This run uses the IHP SG13G2 PDK with a modified .lib file. The gates' delay, capacitance and power values were changed, so the results differ from those of the original IHP SG13G2. The other PDK files (.lef, .gds, wire RC) are unchanged.

==> src/rtl/expr_sweep_pkg.sv <==
// Shared types and constants for the expression self-test sweep.
package expr_sweep_pkg;

    typedef enum logic [2:0] {IDLE, SETTLE, SAMPLE, HOLD, DONE} state_t;

    localparam int          NUM_VECTORS = 16;
    localparam logic [15:0] GOLDEN_MAP  = 16'h4FFF;

endpackage

==> src/rtl/expr_golden.sv <==
// Combinational reference for Y = (ab)' + cd'.
module expr_golden (
    input  logic a,
    input  logic b,
    input  logic c,
    input  logic d,
    output logic y_ref
);

    assign y_ref = ~(a & b) | (c & ~d);

endmodule

==> src/rtl/expr_sweep_controller.sv <==
// Sweeps all 16 {a,b,c,d} vectors through the expression DUT and scores y_dut.
// Optional macro EXPR_SWEEP_STEP_MODE_EN: HOLD advances on a step rising edge.
module expr_sweep_controller
    import expr_sweep_pkg::*;
#(
    parameter int SETTLE_CYCLES = 2,
    parameter int HOLD_CYCLES   = 0
) (
    input  logic        clk,
    input  logic        rst,
    input  logic        start,
    output logic        a,
    output logic        b,
    output logic        c,
    output logic        d,
    input  logic        y_dut,
    output logic        busy,
    output logic        done,
    output logic        pass,
    output logic [4:0]  err_count,
    output logic [15:0] result_map,
    output logic [3:0]  vec_idx
`ifdef EXPR_SWEEP_STEP_MODE_EN
    ,
    input  logic        step
`endif
);

    localparam int MAX_CYC = (SETTLE_CYCLES > HOLD_CYCLES) ? SETTLE_CYCLES : HOLD_CYCLES;
    localparam int CNT_W   = (MAX_CYC < 2) ? 1 : $clog2(MAX_CYC);
`ifdef EXPR_SWEEP_STEP_MODE_EN
    localparam bit HOLD_EN = 1'b1;
`else
    localparam bit HOLD_EN = (HOLD_CYCLES > 0);
`endif

    state_t            state, state_n;
    logic [CNT_W-1:0]  cnt;
    logic              clr, smp, adv, cnt_inc, hold_end, last, y_ref;

    expr_golden u_golden (
        .a     (vec_idx[3]),
        .b     (vec_idx[2]),
        .c     (vec_idx[1]),
        .d     (vec_idx[0]),
        .y_ref (y_ref)
    );

    assign {a, b, c, d} = vec_idx;
    assign last = (vec_idx == 4'(NUM_VECTORS - 1));
    assign busy = (state == SETTLE) || (state == SAMPLE) || (state == HOLD);
    assign done = (state == DONE);
    assign pass = done && (err_count == 5'd0);

`ifdef EXPR_SWEEP_STEP_MODE_EN
    logic step_q;
    always_ff @(posedge clk) begin
        if (rst) step_q <= 1'b0;
        else     step_q <= step;
    end
    assign hold_end = step & ~step_q;
`else
    assign hold_end = (int'(cnt) == HOLD_CYCLES - 1);
`endif

    always_comb begin
        state_n = state;
        clr     = 1'b0;
        smp     = 1'b0;
        adv     = 1'b0;
        cnt_inc = 1'b0;
        case (state)
            IDLE, DONE: begin
                if (start) begin
                    state_n = SETTLE;
                    clr     = 1'b1;
                end
            end
            SETTLE: begin
                if (int'(cnt) == SETTLE_CYCLES - 1) state_n = SAMPLE;
                else                                cnt_inc = 1'b1;
            end
            SAMPLE: begin
                smp = 1'b1;
                if (HOLD_EN)   state_n = HOLD;
                else if (last) state_n = DONE;
                else begin
                    adv     = 1'b1;
                    state_n = SETTLE;
                end
            end
            HOLD: begin
                if (!hold_end) cnt_inc = 1'b1;
                else if (last) state_n = DONE;
                else begin
                    adv     = 1'b1;
                    state_n = SETTLE;
                end
            end
            default: state_n = IDLE;
        endcase
    end

    // The counter idles at zero so every SETTLE/HOLD phase starts fresh.
    always_ff @(posedge clk) begin
        if (rst) begin
            state      <= IDLE;
            cnt        <= '0;
            vec_idx    <= 4'd0;
            err_count  <= 5'd0;
            result_map <= 16'd0;
        end else begin
            state <= state_n;
            cnt   <= cnt_inc ? cnt + 1'b1 : '0;
            if (clr) begin
                vec_idx    <= 4'd0;
                err_count  <= 5'd0;
                result_map <= 16'd0;
            end else begin
                if (adv) vec_idx <= vec_idx + 4'd1;
                if (smp) begin
                    result_map[vec_idx] <= y_dut;
                    if (y_dut != y_ref) err_count <= err_count + 5'd1;
                end
            end
        end
    end

endmodule
==> config.mk <==
export PLATFORM = ihp-sg13g2
export DESIGN_NAME = expr_sweep_controller
export DESIGN_NICKNAME = d
export VERILOG_FILES = /design/src/rtl/expr_sweep_pkg.sv /design/src/rtl/expr_golden.sv /design/src/rtl/expr_sweep_controller.sv
export SDC_FILE = /design/constraint.sdc
export NUM_CORES = 1
export LEC_CHECK = 0
export BUFFER_PORTS_ARGS = -buffer_cell sg13g2_buf_1
export CAP_MARGIN = 20
export CELL_PAD_IN_SITES_DETAIL_PLACEMENT = 1
export CELL_PAD_IN_SITES_GLOBAL_PLACEMENT = 2
export CORE_MARGIN = 18
export CORE_UTILIZATION = 38
export CTS_CLUSTER_DIAMETER = 120
export DETAILED_ROUTE_END_ITERATION = 8
export LIB_FILES = /design/modified/sg13g2_stdcell_typ_1p20V_25C.lib
export PLACE_DENSITY = 0.95
export SYNTH_ARGS = -nofsm -noshare
export SYNTH_HDL_FRONTEND = slang
export SYNTH_SLANG_ARGS = --single-unit
==> constraint.sdc <==
create_clock -name clk -period 3.1 [get_ports clk]
set_input_delay 0.31 -clock clk [delete_from_list [all_inputs] [get_ports clk]]
set_output_delay 0.31 -clock clk [all_outputs]
set_load 0.01 [all_outputs]
==> ihp-sg13g2_excerpts/config.mk <==
# Excerpt of ihp-sg13g2/config.mk
# A value set with ?= is a default, which the design's own settings replace.
export DONT_USE_CELLS += \
sg13g2_lgcp_1 \
sg13g2_sighold \
sg13g2_slgcp_1 \
sg13g2_dfrbp_2
export CORE_MARGIN ?= 17.5
export PLACE_DENSITY ?= 0.65
export MIN_ROUTING_LAYER    ?= Metal2
export MAX_ROUTING_LAYER    ?= Metal5
==> ihp-sg13g2_excerpts/tech.lef <==
# Excerpt of ihp-sg13g2/lef/sg13g2_tech.lef
LAYER Metal2
  TYPE ROUTING ;
  DIRECTION VERTICAL ;
  PITCH 0.48 ;
  WIDTH 0.20 ;
END Metal2
LAYER Metal3
  TYPE ROUTING ;
  DIRECTION HORIZONTAL ;
  PITCH 0.42 ;
  WIDTH 0.20 ;
END Metal3
LAYER Metal4
  TYPE ROUTING ;
  DIRECTION VERTICAL ;
  PITCH 0.48 ;
  WIDTH 0.20 ;
END Metal4
LAYER Metal5
  TYPE ROUTING ;
  DIRECTION HORIZONTAL ;
  PITCH 0.42 ;
  WIDTH 0.20 ;
END Metal5
# Excerpt of ihp-sg13g2/lef/sg13g2_stdcell.lef
SITE CoreSite
  CLASS CORE ;
  SIZE 0.48 BY 3.78 ;
END CoreSite
==> ihp-sg13g2_excerpts/setRC.tcl <==
# Excerpt of ihp-sg13g2/setRC.tcl
# kohm/um and pF/um, for estimates until the routed wires are extracted.
set_layer_rc -layer Metal2 -resistance 2.53519E-03 -capacitance 1.69121E-04
set_layer_rc -layer Metal3 -resistance 1.54329E-03 -capacitance 1.82832E-04
set_layer_rc -layer Metal4 -resistance 6.31424E-04 -capacitance 1.66454E-04
set_layer_rc -layer Metal5 -resistance 6.84051E-04 -capacitance 8.57431E-05
set_wire_rc -signal -resistance 2.07259E-03 -capacitance 1.73072E-04
set_wire_rc -clock -resistance 2.48603E-03 -capacitance 1.44812E-04
==> ihp-sg13g2_excerpts/modified/cells.lib <==
/* modified .lib: these are not the original PDK's values */
/* An excerpt, not the whole library; the values are the modified ones that the flow read. It holds,
   for a selection of cell families, the type with the most instances after synthesis of the first
   run. It also covers part of the worst setup path after layout of the first run. Delay tables are
   given for some arcs of that path, cut to the rows and columns near its slews and loads. Further
   tables are examples, with their first few index points only. Everything else is left out. */
/* /design/modified/sg13g2_stdcell_typ_1p20V_25C.lib (modified) */
library (sg13g2_stdcell_typ_1p20V_25C) {
  delay_model : table_lookup;
  capacitive_load_unit (1,pf);
  leakage_power_unit : "1pW";
  time_unit : "1ns";
  voltage_unit : "1V";
  input_threshold_pct_fall : 50;
  input_threshold_pct_rise : 50;
  nom_voltage : 1.2;
  output_threshold_pct_fall : 50;
  output_threshold_pct_rise : 50;
  slew_lower_threshold_pct_fall : 20;
  slew_lower_threshold_pct_rise : 20;
  slew_upper_threshold_pct_fall : 80;
  slew_upper_threshold_pct_rise : 80;
  power_lut_template (POWER_7x7ds1) {
    variable_1 : input_transition_time;
    variable_2 : total_output_net_capacitance;
  }
  lu_table_template (TIMING_DELAY_7x7ds1) {
    variable_1 : input_net_transition;
    variable_2 : total_output_net_capacitance;
  }
  power_lut_template (passive_POWER_7x1ds1) {
    variable_1 : input_transition_time;
  }
  cell (sg13g2_a21oi_1) {
    area : 9.072;
    cell_leakage_power : 125.925;
    pin (Y) {
      direction : "output";
      function : "!((A1*A2)+B1)";
      max_capacitance : 0.3;
      timing () {
        related_pin : "A1";
        timing_sense : negative_unate;
        timing_type : combinational;
        cell_fall (TIMING_DELAY_7x7ds1) {
          index_1 ("0.174, 0.3294");
          index_2 ("0.001, 0.0234");
          values ( \
            "0.0894723, 0.219633", \
            "0.115489, 0.279905" \
          );
        }
      }
    }
    pin (A1) {
      direction : "input";
      capacitance : 0.00340573;
    }
    pin (A2) {
      direction : "input";
      capacitance : 0.00344592;
    }
    pin (B1) {
      direction : "input";
      capacitance : 0.00325247;
    }
  }
  cell (sg13g2_and2_1) {
    area : 9.072;
    cell_leakage_power : 165.132;
    pin (X) {
      direction : "output";
      function : "(A*B)";
      max_capacitance : 0.3;
      timing () {
        related_pin : "A";
        timing_sense : positive_unate;
        timing_type : combinational;
        cell_rise (TIMING_DELAY_7x7ds1) {
          index_1 ("0.0186, 0.0966");
          index_2 ("0.001, 0.0234");
          values ( \
            "0.0961314, 0.195869", \
            "0.142806, 0.243955" \
          );
        }
      }
    }
    pin (A) {
      direction : "input";
      capacitance : 0.00302565;
    }
    pin (B) {
      direction : "input";
      capacitance : 0.00301798;
    }
  }
  cell (sg13g2_buf_1) {
    area : 7.2576;
    cell_leakage_power : 202.983;
    pin (X) {
      direction : "output";
      function : "A";
      max_capacitance : 0.3;
      timing () {
        related_pin : "A";
        timing_sense : positive_unate;
        timing_type : combinational;
        cell_rise (TIMING_DELAY_7x7ds1) {
          index_1 ("0.0186, 0.0966, 0.174");
          index_2 ("0.001, 0.0234");
          values ( \
            "0.0606351, 0.140684", \
            "0.101229, 0.182058", \
            "0.126621, 0.20835" \
          );
        }
      }
    }
    pin (A) {
      direction : "input";
      capacitance : 0.00269343;
    }
  }
  cell (sg13g2_dfrbpq_1) {
    area : 48.9888;
    cell_leakage_power : 1015.93;
    pin (Q) {
      direction : "output";
      function : "IQ";
      max_capacitance : 0.3;
      timing () {
        related_pin : "CLK";
        timing_sense : non_unate;
        timing_type : rising_edge;
        cell_rise (TIMING_DELAY_7x7ds1) {
          index_1 ("0.0186, 0.0966");
          index_2 ("0.001, 0.0234, 0.039");
          values ( \
            "0.167254, 0.237065, 0.283413", \
            "0.207455, 0.277881, 0.324353" \
          );
        }
      }
    }
    pin (CLK) {
      direction : "input";
      capacitance : 0.00249271;
      internal_power () {
        rise_power (passive_POWER_7x1ds1) {
          index_1 ("0.0186, 0.0966, 0.174");
          values ( \
            "0.00950025, 0.00916803, 0.00919073" \
          );
        }
      }
    }
    pin (D) {
      direction : "input";
      capacitance : 0.00127766;
    }
    pin (RESET_B) {
      direction : "input";
      capacitance : 0.00457799;
    }
    ff (IQ,IQN) {
      clear : "RESET_B'";
      clocked_on : "CLK";
      next_state : "D";
    }
  }
  cell (sg13g2_inv_1) {
    area : 5.4432;
    cell_leakage_power : 94.5048;
    pin (Y) {
      direction : "output";
      function : "!(A)";
      max_capacitance : 0.3;
      timing () {
        related_pin : "A";
        timing_sense : negative_unate;
        timing_type : combinational;
        cell_rise (TIMING_DELAY_7x7ds1) {
          index_1 ("0.0186, 0.0966");
          index_2 ("0.001, 0.0234, 0.039");
          values ( \
            "0.0285849, 0.118007, 0.17811", \
            "0.0553684, 0.177057, 0.239555" \
          );
        }
      }
    }
    pin (A) {
      direction : "input";
      capacitance : 0.00312552;
    }
  }
  cell (sg13g2_mux2_1) {
    area : 18.144;
    cell_leakage_power : 263.583;
    pin (X) {
      direction : "output";
      function : "(!S*A0)+(S*A1)";
      max_capacitance : 0.3;
      timing () {
        related_pin : "A0";
        timing_sense : positive_unate;
        timing_type : combinational;
        cell_rise (TIMING_DELAY_7x7ds1) {
          index_1 ("0.0186, 0.0966");
          index_2 ("0.001, 0.0234");
          values ( \
            "0.138417, 0.262146", \
            "0.200638, 0.32495" \
          );
        }
      }
      internal_power () {
        related_pin : "S";
        rise_power (POWER_7x7ds1) {
          index_1 ("0.0186, 0.0966");
          index_2 ("0.001, 0.0234, 0.039");
          values ( \
            "0.00526453, 0.00548527, 0.00550122", \
            "0.00521155, 0.0054211, 0.00545498" \
          );
        }
      }
    }
    pin (A0) {
      direction : "input";
      capacitance : 0.00308641;
    }
    pin (A1) {
      direction : "input";
      capacitance : 0.00320192;
    }
    pin (S) {
      direction : "input";
      capacitance : 0.00560584;
    }
  }
  cell (sg13g2_nand3_1) {
    area : 9.072;
    cell_leakage_power : 116.828;
    pin (Y) {
      direction : "output";
      function : "!(A*B*C)";
      max_capacitance : 0.3;
      timing () {
        related_pin : "A";
        timing_sense : negative_unate;
        timing_type : combinational;
        cell_fall (TIMING_DELAY_7x7ds1) {
          index_1 ("0.0966, 0.174, 0.3294");
          index_2 ("0.0234, 0.039");
          values ( \
            "0.325622, 0.466011", \
            "0.378494, 0.521661", \
            "0.466811, 0.624186" \
          );
        }
      }
    }
    pin (A) {
      direction : "input";
      capacitance : 0.0037725;
    }
    pin (B) {
      direction : "input";
      capacitance : 0.00394243;
    }
    pin (C) {
      direction : "input";
      capacitance : 0.00390271;
    }
  }
  cell (sg13g2_nor2_1) {
    area : 7.2576;
    cell_leakage_power : 159.213;
    pin (Y) {
      direction : "output";
      function : "!(A+B)";
      max_capacitance : 0.3;
    }
    pin (A) {
      direction : "input";
      capacitance : 0.00264539;
    }
    pin (B) {
      direction : "input";
      capacitance : 0.00253958;
    }
  }
  cell (sg13g2_nor2b_2) {
    area : 12.7008;
    pin (Y) {
      direction : "output";
      function : "!(A+!B_N)";
      max_capacitance : 0.6;
      timing () {
        related_pin : "B_N";
        timing_sense : positive_unate;
        timing_type : combinational;
        cell_rise (TIMING_DELAY_7x7ds1) {
          index_1 ("0.0966, 0.174, 0.3294");
          index_2 ("0.001, 0.0468");
          values ( \
            "0.20169, 0.43618", \
            "0.245366, 0.481227", \
            "0.30949, 0.548118" \
          );
        }
      }
    }
    pin (A) {
      direction : "input";
      capacitance : 0.00493434;
    }
    pin (B_N) {
      direction : "input";
      capacitance : 0.00233201;
    }
  }
  cell (sg13g2_o21ai_1) {
    area : 9.072;
    cell_leakage_power : 164.632;
    pin (Y) {
      direction : "output";
      function : "!((A1+A2)*B1)";
      max_capacitance : 0.3;
      timing () {
        related_pin : "A2";
        timing_sense : negative_unate;
        timing_type : combinational;
        cell_rise (TIMING_DELAY_7x7ds1) {
          index_1 ("0.3294, 0.6408");
          index_2 ("0.001, 0.0234");
          values ( \
            "0.150775, 0.383126", \
            "0.19869, 0.495718" \
          );
        }
      }
      internal_power () {
        related_pin : "B1";
        rise_power (POWER_7x7ds1) {
          index_1 ("0.0186, 0.0966");
          index_2 ("0.001, 0.0234");
          values ( \
            "0.00126008, 0.0016422", \
            "0.00114597, 0.00146658" \
          );
        }
      }
    }
    pin (A1) {
      direction : "input";
      capacitance : 0.00445045;
    }
    pin (A2) {
      direction : "input";
      capacitance : 0.00440959;
    }
    pin (B1) {
      direction : "input";
      capacitance : 0.00423671;
    }
  }
  cell (sg13g2_or3_1) {
    area : 12.7008;
    cell_leakage_power : 229.215;
    pin (X) {
      direction : "output";
      function : "(A+B+C)";
      max_capacitance : 0.3;
      timing () {
        related_pin : "A";
        timing_sense : positive_unate;
        timing_type : combinational;
        cell_rise (TIMING_DELAY_7x7ds1) {
          index_1 ("0.0186, 0.0966, 0.174");
          index_2 ("0.001, 0.0234");
          values ( \
            "0.0677842, 0.138807", \
            "0.110714, 0.182151", \
            "0.139901, 0.212484" \
          );
        }
      }
    }
    pin (A) {
      direction : "input";
      capacitance : 0.00249046;
    }
    pin (B) {
      direction : "input";
      capacitance : 0.00242652;
    }
    pin (C) {
      direction : "input";
      capacitance : 0.00230696;
    }
  }
  cell (sg13g2_tiehi) {
    area : 7.2576;
    cell_leakage_power : 61.5501;
    pin (L_HI) {
      direction : "output";
      function : "1";
    }
  }
  cell (sg13g2_xnor2_1) {
    area : 14.5152;
    cell_leakage_power : 309.68;
    pin (Y) {
      direction : "output";
      function : "!(A^B)";
      max_capacitance : 0.3;
      timing () {
        related_pin : "A";
        timing_sense : non_unate;
        timing_type : combinational;
        cell_rise (TIMING_DELAY_7x7ds1) {
          index_1 ("0.0186, 0.0966, 0.174");
          index_2 ("0.001, 0.0234, 0.039");
          values ( \
            "0.0609236, 0.208785, 0.309509", \
            "0.0917703, 0.244813, 0.345944", \
            "0.110933, 0.275931, 0.377936" \
          );
        }
      }
    }
    pin (A) {
      direction : "input";
      capacitance : 0.00646506;
    }
    pin (B) {
      direction : "input";
      capacitance : 0.00585156;
    }
  }
}
(results with the modified .lib)
# ---- Word level (Yosys, flattened, before mapping)
# Index checks and enable logic that the tools add are counted.
dict set report classes {
  magnitude_cmp 2
  mux 14
  n_reduce_logical 11
  n_eq_ne 8
  n_addsub 3
  bitwise_logic 7
}
# cell n
set op_table {}
lappend op_table {{bitwise mux 16 bit} 1}
lappend op_table {{case mux 3 bit (4 select lines)} 1}
lappend op_table {{two-way mux 3 bit} 3}
lappend op_table {{two-way mux 1 bit} 7}
lappend op_table {{== test 3 x 2 -> 1 bit, second input constant} 2}
lappend op_table {{OR reduction 2 bit} 3}
lappend op_table {{adder 5 x 1 -> 5 bit, second input constant} 1}
lappend op_table {{logical NOT 5 bit} 1}
lappend op_table {{less-than comparator 4 x 5 -> 1 bit, second input constant} 1}
lappend op_table {{adder 4 x 1 -> 4 bit, second input constant} 1}
lappend op_table {{demux 1 bit (select 4 bit)} 1}
lappend op_table {{== test 4 bit, second input constant} 1}
lappend op_table {{greater-or-equal comparator 4 x 1 -> 1 bit, second input constant} 1}
lappend op_table {{inequality test 2 bit, second input constant} 2}
lappend op_table {{inverter 1 bit} 4}
lappend op_table {{== test 3 x 1 -> 1 bit, second input constant} 1}
lappend op_table {{== test 3 bit, second input constant} 1}
lappend op_table {{logical NOT 3 bit} 1}
lappend op_table {{AND reduction 3 bit} 1}
lappend op_table {{AND 1 bit} 2}
lappend op_table {{logical AND 1 bit} 2}
lappend op_table {{logical OR 1 bit} 2}
lappend op_table {{case mux 1 bit (2 select lines)} 1}
lappend op_table {{AND reduction 2 bit} 1}
lappend op_table {{3 further kinds} 3}
dict set report totals {
  ff_bits 29
  output_inout_bits 32
  in_bits 4
  word_cells 50
}

# ---- Longest topological paths before layout
# Gate-level depths: netlist of the first run.
dict set report depth {
  word_depth 5
  mapped_depth 6
}

# ---- Cells and area by module
# A second synthesis of the first run with hierarchy kept.
dict set report unflattened {
  hier_cells 167
  hier_area_um2 2921.2
}
# module n_inst area_per_inst_um2 cells_per_inst
set by_module_without_submodules {}
lappend by_module_without_submodules {expr_sweep_controller 1 2903.0 165}
lappend by_module_without_submodules {expr_golden 1 18.1 2}

# ---- Least setup slack after synthesis of the first run
# OpenSTA, ideal clock, no wires.
dict set report synth_path {
  path_kind {reg2reg}
  startpoint {reg vec_idx[0]}
  endpoint {reg result_map[1]}
  path_stages_with_launch 7
  path_slack_ns 1.472
  period_less_slack_ns 1.628
  n_path_buf 1
  required_ns 2.971
  t_arrival_ns 1.499
  setup_ns 0.129
  cell_sequence {dfrbpq_1 > nand3b_1 > or2_1 > buf_1 > nor4_1 > mux2_1 > and2_1}
}
dict set report synth_via {
  elab_chain_cells 5
  elab_cells_between_ends 6
  cone_classes {order compare (2); mux (3); reduce/logical (1)}
}
# element line
set synth_rtl {}
lappend synth_rtl {{start, declared} expr_sweep_controller.sv:22} ;# output logic [3:0] vec_idx
lappend synth_rtl {{start signal, assigned} expr_sweep_controller.sv:120} ;# if (adv) vec_idx <= vec_idx + 4'd1;
lappend synth_rtl {{less-than comparator 4 x 5 -> 1 bit (not written as such) / greater-or-equal comparator 4 x 1 -> 1 bit (equally long branches)} expr_sweep_controller.sv:122} ;# result_map[vec_idx] <= y_dut;
lappend synth_rtl {{logical AND 1 bit (not written as such)} expr_sweep_controller.sv:122}
lappend synth_rtl {{two-way mux 1 bit (not written as such)} expr_sweep_controller.sv:122}
lappend synth_rtl {{demux 1 bit (select 4 bit) *} expr_sweep_controller.sv:122}
lappend synth_rtl {{bitwise mux 16 bit *} expr_sweep_controller.sv:122}
lappend synth_rtl {{end signal, assigned by index} expr_sweep_controller.sv:122}
lappend synth_rtl {{end, declared} expr_sweep_controller.sv:21} ;# output logic [15:0] result_map,
# Every way passes the cells marked *; elsewhere a longest branch is shown, timed or not.
# A chain may end at the register's enable or synchronous reset.

# ---- Worst setup path after layout of the first run
dict set report layout_path {
  startpoint {reg state[1]}
  endpoint {reg err_count[2]}
}
dict set report layout_via {
  elab_chain_cells 4
  elab_cells_between_ends 8
  cone_classes {eq/ne (2); mux (2); reduce/logical (4)}
}
# element line
set layout_rtl {}
lappend layout_rtl {{start, declared} expr_sweep_controller.sv:37} ;# state_t state, state_n;
lappend layout_rtl {{start signal, assigned} expr_sweep_controller.sv:113} ;# state <= state_n;
lappend layout_rtl {{== test 3 bit / logical NOT 3 bit (equally long branches)} expr_sweep_controller.sv:72} ;# case (state)
lappend layout_rtl {{OR reduction 2 bit} expr_sweep_controller.sv:72}
lappend layout_rtl {{two-way mux 1 bit} expr_sweep_controller.sv:72}
lappend layout_rtl {{OR reduction 2 bit (no source line)} -}
lappend layout_rtl {{end signal, assigned} expr_sweep_controller.sv:123} ;# if (y_dut != y_ref) err_count <= err_count + 5'd1;
lappend layout_rtl {{end, declared} expr_sweep_controller.sv:20} ;# output logic [4:0] err_count,
# Parallel ways exist; a longest one is shown, timed or not.

# ---- The excerpt's cells in the synthesized netlist of the first run
# cell_type n total_area_um2
set synth_cells_by_type {}
lappend synth_cells_by_type {dfrbpq_1 29 1420.7}
lappend synth_cells_by_type {o21ai_1 14 127.0}
lappend synth_cells_by_type {and2_1 13 117.9}
lappend synth_cells_by_type {nor2_1 13 94.3}
lappend synth_cells_by_type {a21oi_1 12 108.9}
lappend synth_cells_by_type {nand3_1 11 99.8}
lappend synth_cells_by_type {buf_1 10 72.6}
lappend synth_cells_by_type {mux2_1 9 163.3}
lappend synth_cells_by_type {inv_1 5 27.2}
lappend synth_cells_by_type {or3_1 4 50.8}
lappend synth_cells_by_type {nor2b_2 2 25.4}
lappend synth_cells_by_type {xnor2_1 1 14.5}
lappend synth_cells_by_type {tiehi 1 7.3}
lappend synth_cells_by_type {{other types (12)} 37 344.7}
lappend synth_cells_by_type {{all cells} 161 2674.4}

# ---- Worst setup path after layout of the first run, arc by arc
# With extracted wires. A load is pins plus wire; the timer also models wire resistance, so a delay can differ from the table's value at that load.
dict set report layout_launch {
  path_kind {reg2reg}
  launch_clk_at_ns 0.2914
}
# cell_type pins edges input_wire_delay_ns in_slew_ns load_cap_pF cell_delay_ns
set layout_arcs {}
lappend layout_arcs {dfrbpq_1 {CLK to Q} {rise to rise} 0.0000 0.0454 0.0225 0.2481}
lappend layout_arcs {nor2b_2 {B_N to Y} {rise to rise} 0.0002 0.1050 0.0194 0.3003}
lappend layout_arcs {nor2b_2 {B_N to Y} {rise to rise} 0.0000 0.1765 0.0197 0.3426}
lappend layout_arcs {nand3_1 {A to Y} {rise to fall} 0.0002 0.1918 0.0376 0.5195}
lappend layout_arcs {o21ai_1 {A2 to Y} {fall to rise} 0.0004 0.4992 0.0083 0.2643}
lappend layout_arcs {a21oi_1 {A1 to Y} {rise to fall} 0.0001 0.1982 0.0019 0.0989}
dict set report layout_capture {
  t_arrival_ns 2.0661
  required_ns 3.2604
  path_slack_ns 1.1943
}

(results with the modified .lib)
==> results of run 1 <==
==> cell families (layout without fill, tap and decap cells) <==
group / after synthesis / in the layout
simple gates: 78 / 78
flops: 29 / 29
compound gates: 27 / 27
buf+inv: 15 / 61
mux: 9 / 9
xor+xnor: 2 / 2
other cells: 1 / 29
==> layer usage <==
| metal | global-route usage (%) | vias to the layer above |
|---|---|---|
| Metal4 | 0 | 0 |
| Metal5 | 0 | - |
| Metal1 | - | 690 |
| Metal3 | 9.382 | 4 |
| Metal2 | 15.04 | 577 |
==> power by group through the flow <==
stage	combinational [W]	clock (W)	sequential, W
global route	0.0000266	0.000240	0.000437
detailed placement	0.0000221	0	0.000444
finish	0.0000226	0.000215	0.000438
CTS	0.0000223	0.000219	0.000438
floorplan	0.0000151	0	0.000444
global placement	0.0000218	0	0.000444
==> stage by stage <==
stage	instance area, um^2	cells	setup slack (ns)
5_1_grt	3277	235	0.9660
3_5_place_dp	3124	223	1.227
4_1_cts	3277	235	1.193
6_report	3277	235	1.194
3_3_place_gp	3124	223	1.308
2_1_floorplan	2878	189	1.472
==> sequential cells by signal (all words and copies together) (netlist names) <==
name	flops
vec_idx	4
err_count	5
state	3
result_map	16
cnt	1
==> layout make-up <==
class	count	share of cell area (%)
inverters	5	0.8306
multi-input cells	116	34.99
tie cells	29	6.423
flip-flops and latches	29	43.36
clock buffers	12	4.651
repair buffers	44	9.745
==> cell usage in the layout, fill, tap and decap left out, drive strengths merged <==
cell type  netlist  layout
tiehi            1      29
xor2             1       1
inv              5       5
or3              4       4
nor2            14      14
and2            13      13
nand2b           3       3
nand3b           1       1
mux2             9       9
o21ai           14      14
or4              1       1
nand2           10      10
nor2b            4       4
dfrbpq          29      29
buf             10      56
nor3            11      11
nor4             1       1
or2              2       2
a21oi           12      12
nand4            3       3
a21o             1       1
xnor2            1       1
nand3           11      11
==> worst paths after layout <==
kind / startpoint / slack, ns / endpoint / cells after the start
hold / removal: rst / 0.26 / state[2] / 2
hold reg to reg: result_map[10] / 0.35 / result_map[10] / 2
setup reg to reg: state[1] / 1.19 / err_count[2] / 5
setup / recovery: state[1] / 1.19 / err_count[2] / 5
==> worst reg2reg max path, stage by stage, from the launching register on <==
cell and delay, ns:
dfrbpq_1 0.25, nor2b_2 0.30, nor2b_2 0.34, nand3_1 0.52, o21ai_1 0.26, a21oi_1 0.10
==> cell usage after synthesis (all sizes together) <==
| cell | number |
|---|---|
| inv | 5 |
| a21oi | 12 |
| and2 | 13 |
| or4 | 1 |
| mux2 | 9 |
| xor2 | 1 |
| buf | 10 |
| nand2b | 3 |
| or3 | 4 |
| nor4 | 1 |
| a21o | 1 |
| or2 | 2 |
| o21ai | 14 |
| nand3b | 1 |
| dfrbpq | 29 |
| nand3 | 11 |
| nor2b | 4 |
| nor2 | 14 |
| nor3 | 11 |
| nand2 | 10 |
| tiehi | 1 |
| xnor2 | 1 |
| nand4 | 3 |
==> impl_results.rst, run 1 <==
.. list-table::
   :header-rows: 1

   * - Metric
     - Value
   * - Outcome
     - finished clean
   * - Clock tree skew after final layout
     - just over 0.007 ns
   * - Final global-route overflow total
     - 0
   * - Internal power
     - between 0.0005 and 0.0006 W
   * - Sequential element share of the synthesized area
     - 53.12%
   * - Initial Util
     - roughly 40%
   * - Average cell area after synthesis
     - between 15 and 20 um^2
   * - Register bit total from synthesis
     - 29
   * - Highest signal layer in the routed design
     - Metal4
   * - Floorplan core area
     - about 6600 um^2
   * - Number of max-cap violations
     - 0
   * - Clock latency on the worst-skew pair
     - roughly 0.30 ns
   * - Classification of the worst setup path
     - reg2reg
   * - Kind of start point of the critical path
     - register
   * - Vias in the first global route
     - around 1400
   * - Post-CTS repair timing setup buffer count
     - 0
   * - Share of the synthesized area in the top cell type
     - 53.12%
   * - Placed wire-length estimate
     - 4348 um
   * - Pins over their fanout limit
     - 0
   * - Number of hold violations in the final report
     - 0
   * - Total number of vias
     - 1271
   * - Worst ir drop on vdd
     - roughly 1.1 mV
   * - Cell occurring most often along the worst timing path
     - nor2b_2
   * - Fraction of synthesized area in multiplexers
     - 6.106%
   * - Distinct cell type count of the synthesized netlist
     - 25
   * - Wl on Metal2
     - ~3000 um
   * - Detailed-route wire length
     - 5551 um
   * - Number of input and output port buffers inserted
     - 35
   * - CTS root buf
     - buf_4
   * - H-tree Lvls
     - 3
   * - Total CTS buffers
     - 9
   * - Area occupied by multi-input gates
     - approximately 1100 um^2
   * - DIE AREA
     - about 14000 um^2
   * - Bufs and invs on worst path
     - 0
   * - Post-detailed-route wirelength per cell
     - 23.62 um
   * - WL Metal3
     - ~2500 um
   * - Number of antenna diodes
     - 0
   * - Share of total power consumed by net switching
     - 17.29%
   * - Setup repair after global routing missed its margin
     - false
   * - Well tap count
     - 0
   * - NetSw
     - 0.0001168 W
   * - Register area
     - approximately 1400 um^2
   * - Final setup viols
     - 0
   * - Dominant cell type by area after synthesis
     - dfrbpq_1
   * - Class of the most critical hold timing path
     - in2reg
   * - Power per Cell Area
     - a little over 200 nW/um^2
   * - Y dimension of the die
     - between 100 and 150 um
   * - Worst hold slack across all endpoints
     - around 0.26 ns
   * - Top-level I/O count
     - 36
   * - Standard cell with the maximum stage delay on the critical path
     - nand3_1
   * - Critical Path End Type
     - register
   * - Buffers from clock root to sink, at most
     - 2
   * - Antenna violations before repair
     - 0
   * - Routability congestion estimate from global placement
     - 0.4770
   * - Signal arrival time at the worst endpoint
     - 2.07 ns
   * - Number of core rows
     - 21
   * - Compound-Gate Fraction of Synth Area
     - between 9 and 10%
   * - Pin count of the biggest net entering global routing
     - 9
   * - Number of cells produced by synthesis
     - 161
   * - Aggregate global-route resource usage
     - a little under 6%
   * - Max FO, Critical Path
     - 7
   * - Fin util
     - between 40 and 50%
   * - Clock Sinks
     - 29
   * - Initial drt markers
     - between 50 and 60
   * - Required time at the worst-slack endpoint
     - ~3.3 ns
   * - Warnings from Yosys
     - 1
   * - Number of antenna-violating nets in the routed design
     - 0
   * - Final #Nets
     - approximately 240
   * - Max-slew violations
     - 0
   * - Area share of and/or/nand/nor cells after synthesis
     - roughly a quarter
   * - Total chip power
     - between 0.0006 and 0.0007 W
   * - Combinational Power Share
     - between 3 and 4%
   * - Clock share of power
     - 31.8%
   * - Top area cells in the synthesized netlist
     - dfrbpq_1, mux2_1, o21ai_1
   * - Critical path's largest stage delay
     - ~0.52 ns
   * - First-pass iteration count of the detailed router
     - 4
   * - Wire length of the first global-routing pass
     - 9194 um
   * - Clock Pin Slew Worst Setup and Hold Paths
     - 0.05 ns
   * - Number of remaining DRC errors
     - 0
   * - Number of hold buffers added after CTS
     - 0
   * - Area added between synthesis and finish
     - 22.52%
   * - Average via count per standard cell
     - ~5.4
   * - Critical path cell sequence
     - nor2b_2, nor2b_2, nand3_1, o21ai_1, a21oi_1
   * - Post-CTS Resized
     - 0
   * - Width of the die
     - 119.9 um
   * - Fraction of the cycle the final worst path needs
     - roughly three fifths
   * - Leakage power of the design
     - about 230 nW
   * - Xor and xnor fraction of the mapped netlist area
     - ~1.1%
   * - Min Tclk post-route
     - 1.906 ns
   * - Worst rel slew slack
     - ~80%
   * - Share of layout cells above drive strength 1
     - just over 5%
   * - Highest clock rate
     - ~520 MHz
   * - Area of the mapped netlist
     - 2674 um^2
   * - Dominant combinational cell family by area after synthesis
     - simple AND/OR/NAND/NOR gates
   * - # fillers
     - a little under 500
   * - Routed length on Metal4
     - between 20 and 30 um
   * - Actual slew at the worst max-slew pin
     - roughly 0.51 ns
   * - Fraction of power consumed by sequential logic
     - between 60% and 70%
   * - Fin Setup TNS
     - 0 ns
   * - Crit path max-delay family
     - simple AND/OR/NAND/NOR gates
   * - CTS tree
     - done
Note: power is estimated with default switching activity, not from simulation.
==> inputs of run 2 (changes only) <==
--- a/config.mk
+++ b/config.mk
@@ -10,11 +10,11 @@
 export CELL_PAD_IN_SITES_DETAIL_PLACEMENT = 1
 export CELL_PAD_IN_SITES_GLOBAL_PLACEMENT = 2
 export CORE_MARGIN = 18
-export CORE_UTILIZATION = 38
+export CORE_UTILIZATION = 35
 export CTS_CLUSTER_DIAMETER = 120
 export DETAILED_ROUTE_END_ITERATION = 8
 export LIB_FILES = /design/modified/sg13g2_stdcell_typ_1p20V_25C.lib
-export PLACE_DENSITY = 0.95
+export PLACE_DENSITY = 0.9
 export SYNTH_ARGS = -nofsm -noshare
 export SYNTH_HDL_FRONTEND = slang
 export SYNTH_SLANG_ARGS = --single-unit
==> constraint.sdc (replaced) <==
create_clock -name clk -period 1.78 [get_ports clk]
set_input_delay 0.178 -clock clk [delete_from_list [all_inputs] [get_ports clk]]
set_output_delay 0.178 -clock clk [all_outputs]
set_load 0.01 [all_outputs]
(results with the modified .lib)
==> impl_results.rst, run 2 (synthesized netlist as in run 1, its figures left out) <==
.. list-table::
   :header-rows: 1

   * - Metric
     - Value
   * - Standard cell with the maximum stage delay on the critical path
     - mux2_1
   * - Number of antenna diodes
     - 0 (unchanged)
   * - Placed wire-length estimate
     - 4179 um (-3.9%)
   * - Area occupied by multi-input gates
     - 1150 um^2 (+0.32%)
   * - Aggregate global-route resource usage
     - 5.152% (-0.79 points)
   * - Largest registers in the final layout
     - result_map (16), err_count (5), vec_idx (4)
   * - Wire length of the first global-routing pass
     - 8632 um (-6.1%)
   * - Final setup viols
     - 0 (unchanged)
   * - Share of layout cells above drive strength 1
     - 5.809% (+0.70 points)
   * - Clock tree skew after final layout
     - 0.005535 ns (-0.001654 ns)
   * - Actual slew at the worst max-slew pin
     - 0.4428 ns (-0.06286 ns)
   * - Average via count per standard cell
     - 5.203 (-3.8%)
   * - Number of cells traversed by the worst hold path
     - 2 (unchanged)
   * - Fin area
     - 3326 um^2 (+1.5%)
   * - Wl on Metal2
     - 2855 um (-6.1%)
   * - Number of remaining DRC errors
     - 0 (unchanged)
   * - Post-detailed-route wirelength per cell
     - 22.15 um (-6.2%)
   * - Placed inst area
     - 3163 um^2 (+1.2%)
   * - Area added between synthesis and finish
     - 24.36%
   * - Max reg flops
     - 16 (unchanged)
   * - Count of placed standard cells including taps
     - 228 (+2.2%)
   * - DIE AREA
     - 15230 um^2 (+6.0%)
   * - Number of input and output port buffers inserted
     - 35 (unchanged)
   * - Fraction of the cycle the final worst path needs
     - 95.73% (+34 points)
   * - Critical path's largest stage delay
     - 0.39 ns (-0.13 ns)
   * - Final global-route overflow total
     - 0 (unchanged)
   * - Well tap count
     - 0 (unchanged)
   * - WL Metal3
     - 2446 um (-1.5%)
   * - Most used cells in the layout excluding fill and tap cells
     - buf_1, dfrbpq_1, tiehi, o21ai_1
   * - FF-to-FF path depth
     - 5 (unchanged)
   * - Number of core rows
     - 22 (+4.8%)
   * - Highest clock rate
     - 586.9 MHz (+12%)
   * - Min Tclk post-route
     - 1.704 ns (-0.2017 ns)
   * - Kind of start point of the critical path
     - register
   * - Leakage power of the design
     - 268.9 nW (+17%)
   * - Number of hold buffers added after CTS
     - 0 (unchanged)
   * - Critical Path End Type
     - register
   * - Initial drt markers
     - 71 (+31%)
   * - Number of hold violations in the final report
     - 0 (unchanged)
   * - CTS root buf
     - buf_4
   * - Required time at the worst-slack endpoint
     - 1.95 ns (-1.31 ns)
   * - Count of non-filler cells in the finished layout
     - 241 (+2.6%)
   * - Class of the most critical hold timing path
     - in2reg
   * - Vias in the first global route
     - 1400 (-0.78%)
   * - Pin count of the biggest net entering global routing
     - 9 (unchanged)
   * - Antenna violations before repair
     - 0 (unchanged)
   * - Width of the die
     - 123.4 um (+2.9%)
   * - Highest signal layer in the routed design
     - Metal4
   * - Setup repair after global routing missed its margin
     - true
   * - Buffers from clock root to sink, at most
     - 2 (unchanged)
   * - Clock Sinks
     - 29 (unchanged)
   * - Signal arrival time at the worst endpoint
     - 1.87 ns (-0.20 ns)
   * - Register area
     - 1421 um^2 (unchanged)
   * - Floorplan core area
     - 7225 um^2 (+9.0%)
   * - Routed length on Metal4
     - 36 um (+29%)
   * - Power per Cell Area
     - 351.4 nW/um^2 (+70%)
   * - Number of antenna-violating nets in the routed design
     - 0 (unchanged)
   * - Outcome
     - finished clean
   * - Clock Pin Slew Worst Setup and Hold Paths
     - 0.05 ns (about the same)
   * - Max-slew violations
     - 0 (unchanged)
   * - Critical path cell sequence
     - nor2b_2, nand2_1, nor3_1, mux2_1, and2_1
   * - Top-level I/O count
     - 36 (unchanged)
   * - Register containing the most flip-flops in the final layout
     - result_map
   * - Worst ir drop on vdd
     - 2.422 mV (+130%)
   * - Number of max-cap violations
     - 0 (unchanged)
   * - # fillers
     - 537 (+9.6%)
   * - Max FO, Critical Path
     - 5 (-2)
   * - Final #Nets
     - 244 (+2.5%)
   * - Routability congestion estimate from global placement
     - 0.4893 (+2.6%)
   * - Initial Util
     - 37.02% (-3.3 points)
   * - Worst rel slew slack
     - 82.34% (+2.5 points)
   * - First-pass iteration count of the detailed router
     - 4 (unchanged)
   * - Detailed-route wire length
     - 5338 um (-3.8%)
   * - Total number of vias
     - 1254 (-1.3%)
   * - Classification of the worst setup path
     - reg2reg
   * - Clock latency on the worst-skew pair
     - 0.29 ns (about the same)
   * - Pins over their fanout limit
     - 0 (unchanged)
   * - Y dimension of the die
     - 123.4 um (+2.9%)
   * - Total CTS buffers
     - 9 (unchanged)
   * - H-tree Lvls
     - 3 (unchanged)
   * - Most common cell after layout, fill and taps aside
     - buf_1
   * - CTS tree
     - done
[run 2: report_power, final]
part           switching (W)  internal [W]  total (W)
clock network       0.000160      0.000204   0.000364
logic              0.0000318    0.00000968  0.0000415
registers         0.00000281      0.000760   0.000763
total               0.000195      0.000974    0.00117
[run 2: worst max-delay path: cells and delay by family, from the launching register on]
kind,cells,cell delay [ns]
DFF,1,0.25
and+or+nand+nor,4,0.94
muxes,1,0.39
[run 2: final timing paths]
check,from,slack (ns),end
worst max-delay path,state[1],0.08,result_map[4]
worst min-delay path,rst,0.14,state[2]
worst max register to register,state[1],0.08,result_map[4]
worst min register to register,result_map[2],0.34,result_map[2]
[run 2: what timing repair did]
item                       CTS  global route
setup endpoints to repair    0             7
setup buffers                0             1
gates resized for setup      0             1
[run 2: per-stage QoR]
stage	TNS [ns]	util, %	worst slack (ns)	hold slack (ns)	power, W
finish	0	46.03	0.07600	0.1438	0.001169
global route	-0.2182	46.03	-0.08536	0.1336	0.001217
CTS	0	45.88	0.04922	0.1338	0.001179
detailed placement	0	43.77	0.1069	0.3344	0.0008132
global placement	0	43.77	0.1181	0.3332	0.0008131
floorplan	0	-	0.1519	0.2476	0.0007986
[run 2: metal layers]
layer,track usage (%),vias to the layer above
Metal5,0,-
Metal2,12.41,539
Metal4,0.1222,0
Metal3,8.559,8
Metal1,-,707
[run 2: area by class of cell]
| cell class | count | area share (%) |
|---|---|---|
| repair buffers | 50 | 10.97 |
| inverters | 5 | 0.8183 |
| flip-flops and latches | 29 | 42.72 |
| multi-input cells | 116 | 34.59 |
| clock buffers | 12 | 4.583 |
| tie cells | 29 | 6.328 |
==> inputs of run 3 (changes only) <==
--- a/config.mk
+++ b/config.mk
@@ -14,7 +14,7 @@
 export CTS_CLUSTER_DIAMETER = 120
 export DETAILED_ROUTE_END_ITERATION = 8
 export LIB_FILES = /design/modified/sg13g2_stdcell_typ_1p20V_25C.lib
-export PLACE_DENSITY = 0.9
+export PLACE_DENSITY_LB_ADDON = 0.3
 export SYNTH_ARGS = -nofsm -noshare
 export SYNTH_HDL_FRONTEND = slang
 export SYNTH_SLANG_ARGS = --single-unit
(results with the modified .lib)
==> impl_results.rst, run 3 (synthesized netlist as in run 1, its figures left out) <==
.. list-table::
   :header-rows: 1

   * - Metric
     - Value
   * - H-tree Lvls
     - 3 (unchanged)
   * - Class of the most critical hold timing path
     - in2reg
   * - Fin Setup TNS
     - 0 ns (unchanged)
   * - Vias in the first global route
     - 1415 (+1.1%)
   * - Kind of start point of the critical path
     - register
   * - Routability congestion estimate from global placement
     - 0.4859 (-0.69%)
   * - Clock latency on the worst-skew pair
     - 0.29 ns (about the same)
   * - Wire length of the first global-routing pass
     - 8971 um (+3.9%)
   * - Placed wire-length estimate
     - 4539 um (+8.6%)
   * - Standard cell with the maximum stage delay on the critical path
     - mux2_1
   * - CTS tree
     - done
   * - Setup repair after global routing missed its margin
     - true
   * - Origin of the critical flop-to-flop path
     - state[0]
   * - Well tap count
     - 0 (unchanged)
   * - Most common cell after layout, fill and taps aside
     - buf_1
   * - Average via count per standard cell
     - 5.496 (+5.6%)
   * - Placed inst area
     - 3168 um^2 (+0.17%)
   * - Antenna violations before repair
     - 0 (unchanged)
   * - Hold Startpoint
     - rst
   * - Width of the die
     - 123.4 um (unchanged)
   * - Fraction of the cycle the final worst path needs
     - 95.86% (+0.13 points)
   * - First-pass iteration count of the detailed router
     - 4 (unchanged)
   * - Max FO, Critical Path
     - 8 (+3)
   * - Largest registers in the final layout
     - result_map (16), err_count (5), vec_idx (4)
   * - Number of max-cap violations
     - 0 (unchanged)
   * - Leakage power of the design
     - 265.5 nW (-1.3%)
   * - Critical path cell sequence
     - nand3b_1, or2_1, nor3_1, mux2_1, and2_1
   * - Min Tclk post-route
     - 1.706 ns (+0.002248 ns)
   * - Final global-route overflow total
     - 0 (unchanged)
   * - Bufs and invs on worst path
     - 0 (unchanged)
   * - Outcome
     - finished clean
   * - Highest clock rate
     - 586.1 MHz (-0.13%)
   * - Worst ir drop on vdd
     - 1.852 mV (-24%)
   * - Power per Cell Area
     - 349.6 nW/um^2 (-0.51%)
   * - Required time at the worst-slack endpoint
     - 1.94 ns (about the same)
   * - Register containing the most flip-flops in the final layout
     - result_map
   * - Number of antenna-violating nets in the routed design
     - 0 (unchanged)
   * - Clock tree skew after final layout
     - 0.008547 ns (+0.003012 ns)
   * - Number of core rows
     - 22 (unchanged)
   * - DIE AREA
     - 15230 um^2 (unchanged)
   * - Total number of vias
     - 1330 (+6.1%)
   * - Total CTS buffers
     - 9 (unchanged)
   * - # fillers
     - 530 (-1.3%)
   * - Initial drt markers
     - 87 (+23%)
   * - Clock Pin Slew Worst Setup and Hold Paths
     - 0.05 ns (about the same)
   * - Share of layout cells above drive strength 1
     - 8.264% (+2.5 points)
   * - Critical Path End Type
     - register
   * - Fin area
     - 3364 um^2 (+1.1%)
   * - Number of hold violations in the final report
     - 0 (unchanged)
   * - CTS root buf
     - buf_4
   * - Detailed-route wire length
     - 5758 um (+7.9%)
   * - Post-detailed-route wirelength per cell
     - 23.79 um (+7.4%)
   * - Aggregate global-route resource usage
     - 5.389% (+0.24 points)
   * - Critical path's largest stage delay
     - 0.41 ns (+0.02 ns)
   * - Actual slew at the worst max-slew pin
     - 0.3813 ns (-0.06150 ns)
   * - Pins over their fanout limit
     - 0 (unchanged)
   * - Initial Util
     - 37.02% (unchanged)
   * - Final setup viols
     - 0 (unchanged)
   * - Area added between synthesis and finish
     - 25.78%
   * - Number of antenna diodes
     - 0 (unchanged)
   * - Buffers from clock root to sink, at most
     - 2 (unchanged)
   * - Top-level I/O count
     - 36 (unchanged)
   * - Y dimension of the die
     - 123.4 um (unchanged)
   * - Floorplan core area
     - 7225 um^2 (unchanged)
   * - Fin util
     - 46.56% (+0.53 points)
   * - Signal arrival time at the worst endpoint
     - 1.87 ns (about the same)
   * - Number of remaining DRC errors
     - 0 (unchanged)
   * - Most used cells in the layout excluding fill and tap cells
     - buf_1, dfrbpq_1, tiehi, o21ai_1
   * - Pin count of the biggest net entering global routing
     - 9 (unchanged)
   * - Max-slew violations
     - 0 (unchanged)
   * - Final #Nets
     - 245 (+0.41%)
   * - Start point of the critical path
     - state[0]
   * - Max reg flops
     - 16 (unchanged)
   * - Crit path max-delay family
     - simple AND/OR/NAND/NOR gates
   * - Clock Sinks
     - 29 (unchanged)
   * - Classification of the worst setup path
     - reg2reg
   * - Worst rel slew slack
     - 84.79% (+2.5 points)
   * - Number of input and output port buffers inserted
     - 35 (unchanged)
[run 3: final cells by class]
cell class	instances	area, um^2	area share (%)
sequential	29	1421	42.23
multi-input combinational	116	1181	35.11
timing repair buffer	51	372.0	11.06
tie	29	210.5	6.257
clock buffer	12	152.4	4.531
inverter	5	27.22	0.8091
[run 3: metal layers]
metal | global-route usage [%] | up-vias | wire (um)
Metal1 | - | 707 | -
Metal2 | 13.75 | 606 | 3100
Metal3 | 8.467 | 17 | 2620
Metal4 | 0 | 0 | 37
Metal5 | 0 | - | 0
[run 3: worst register-to-register path, stage delays in order (launching register included)]
cell      delay, ns
dfrbpq_1       0.24
nand3b_1       0.24
or2_1          0.24
nor3_1         0.31
mux2_1         0.41
and2_1         0.14
[run 3: where the power goes]
part,switching (W),internal [W]
combinational,0.0000324,0.00000913
clock,0.000167,0.000205
sequential,0.00000316,0.000760
total,0.000202,0.000973
[run 3: timing repair]
item / in CTS / in global routing
hold buffers: 0 / 0
setup buffers: 0 / 1
gates resized for setup: 0 / 7
endpoints found under the setup margin: 0 / 9
[run 3: stage by stage]
stage,hold WS [ns],power [W],setup WS [ns],instances
floorplan,0.2476,0.0007986,0.1519,189
detailed placement,0.3303,0.0008127,0.05569,229
global placement,0.3305,0.0008119,0.08126,229
global route,0.1247,0.001223,-0.01619,242
CTS,0.1237,0.001183,0.005585,241
finish,0.1315,0.001176,0.07376,242
[run 3: path summary, 6_finish.rpt]
kind | endpoint | slack, ns | depth (start not counted)
worst max-delay path | result_map[11] | 0.07 | 5
worst max register to register | result_map[11] | 0.07 | 5
worst min register to register | result_map[10] | 0.34 | 2
worst min-delay path | state[2] | 0.13 | 2
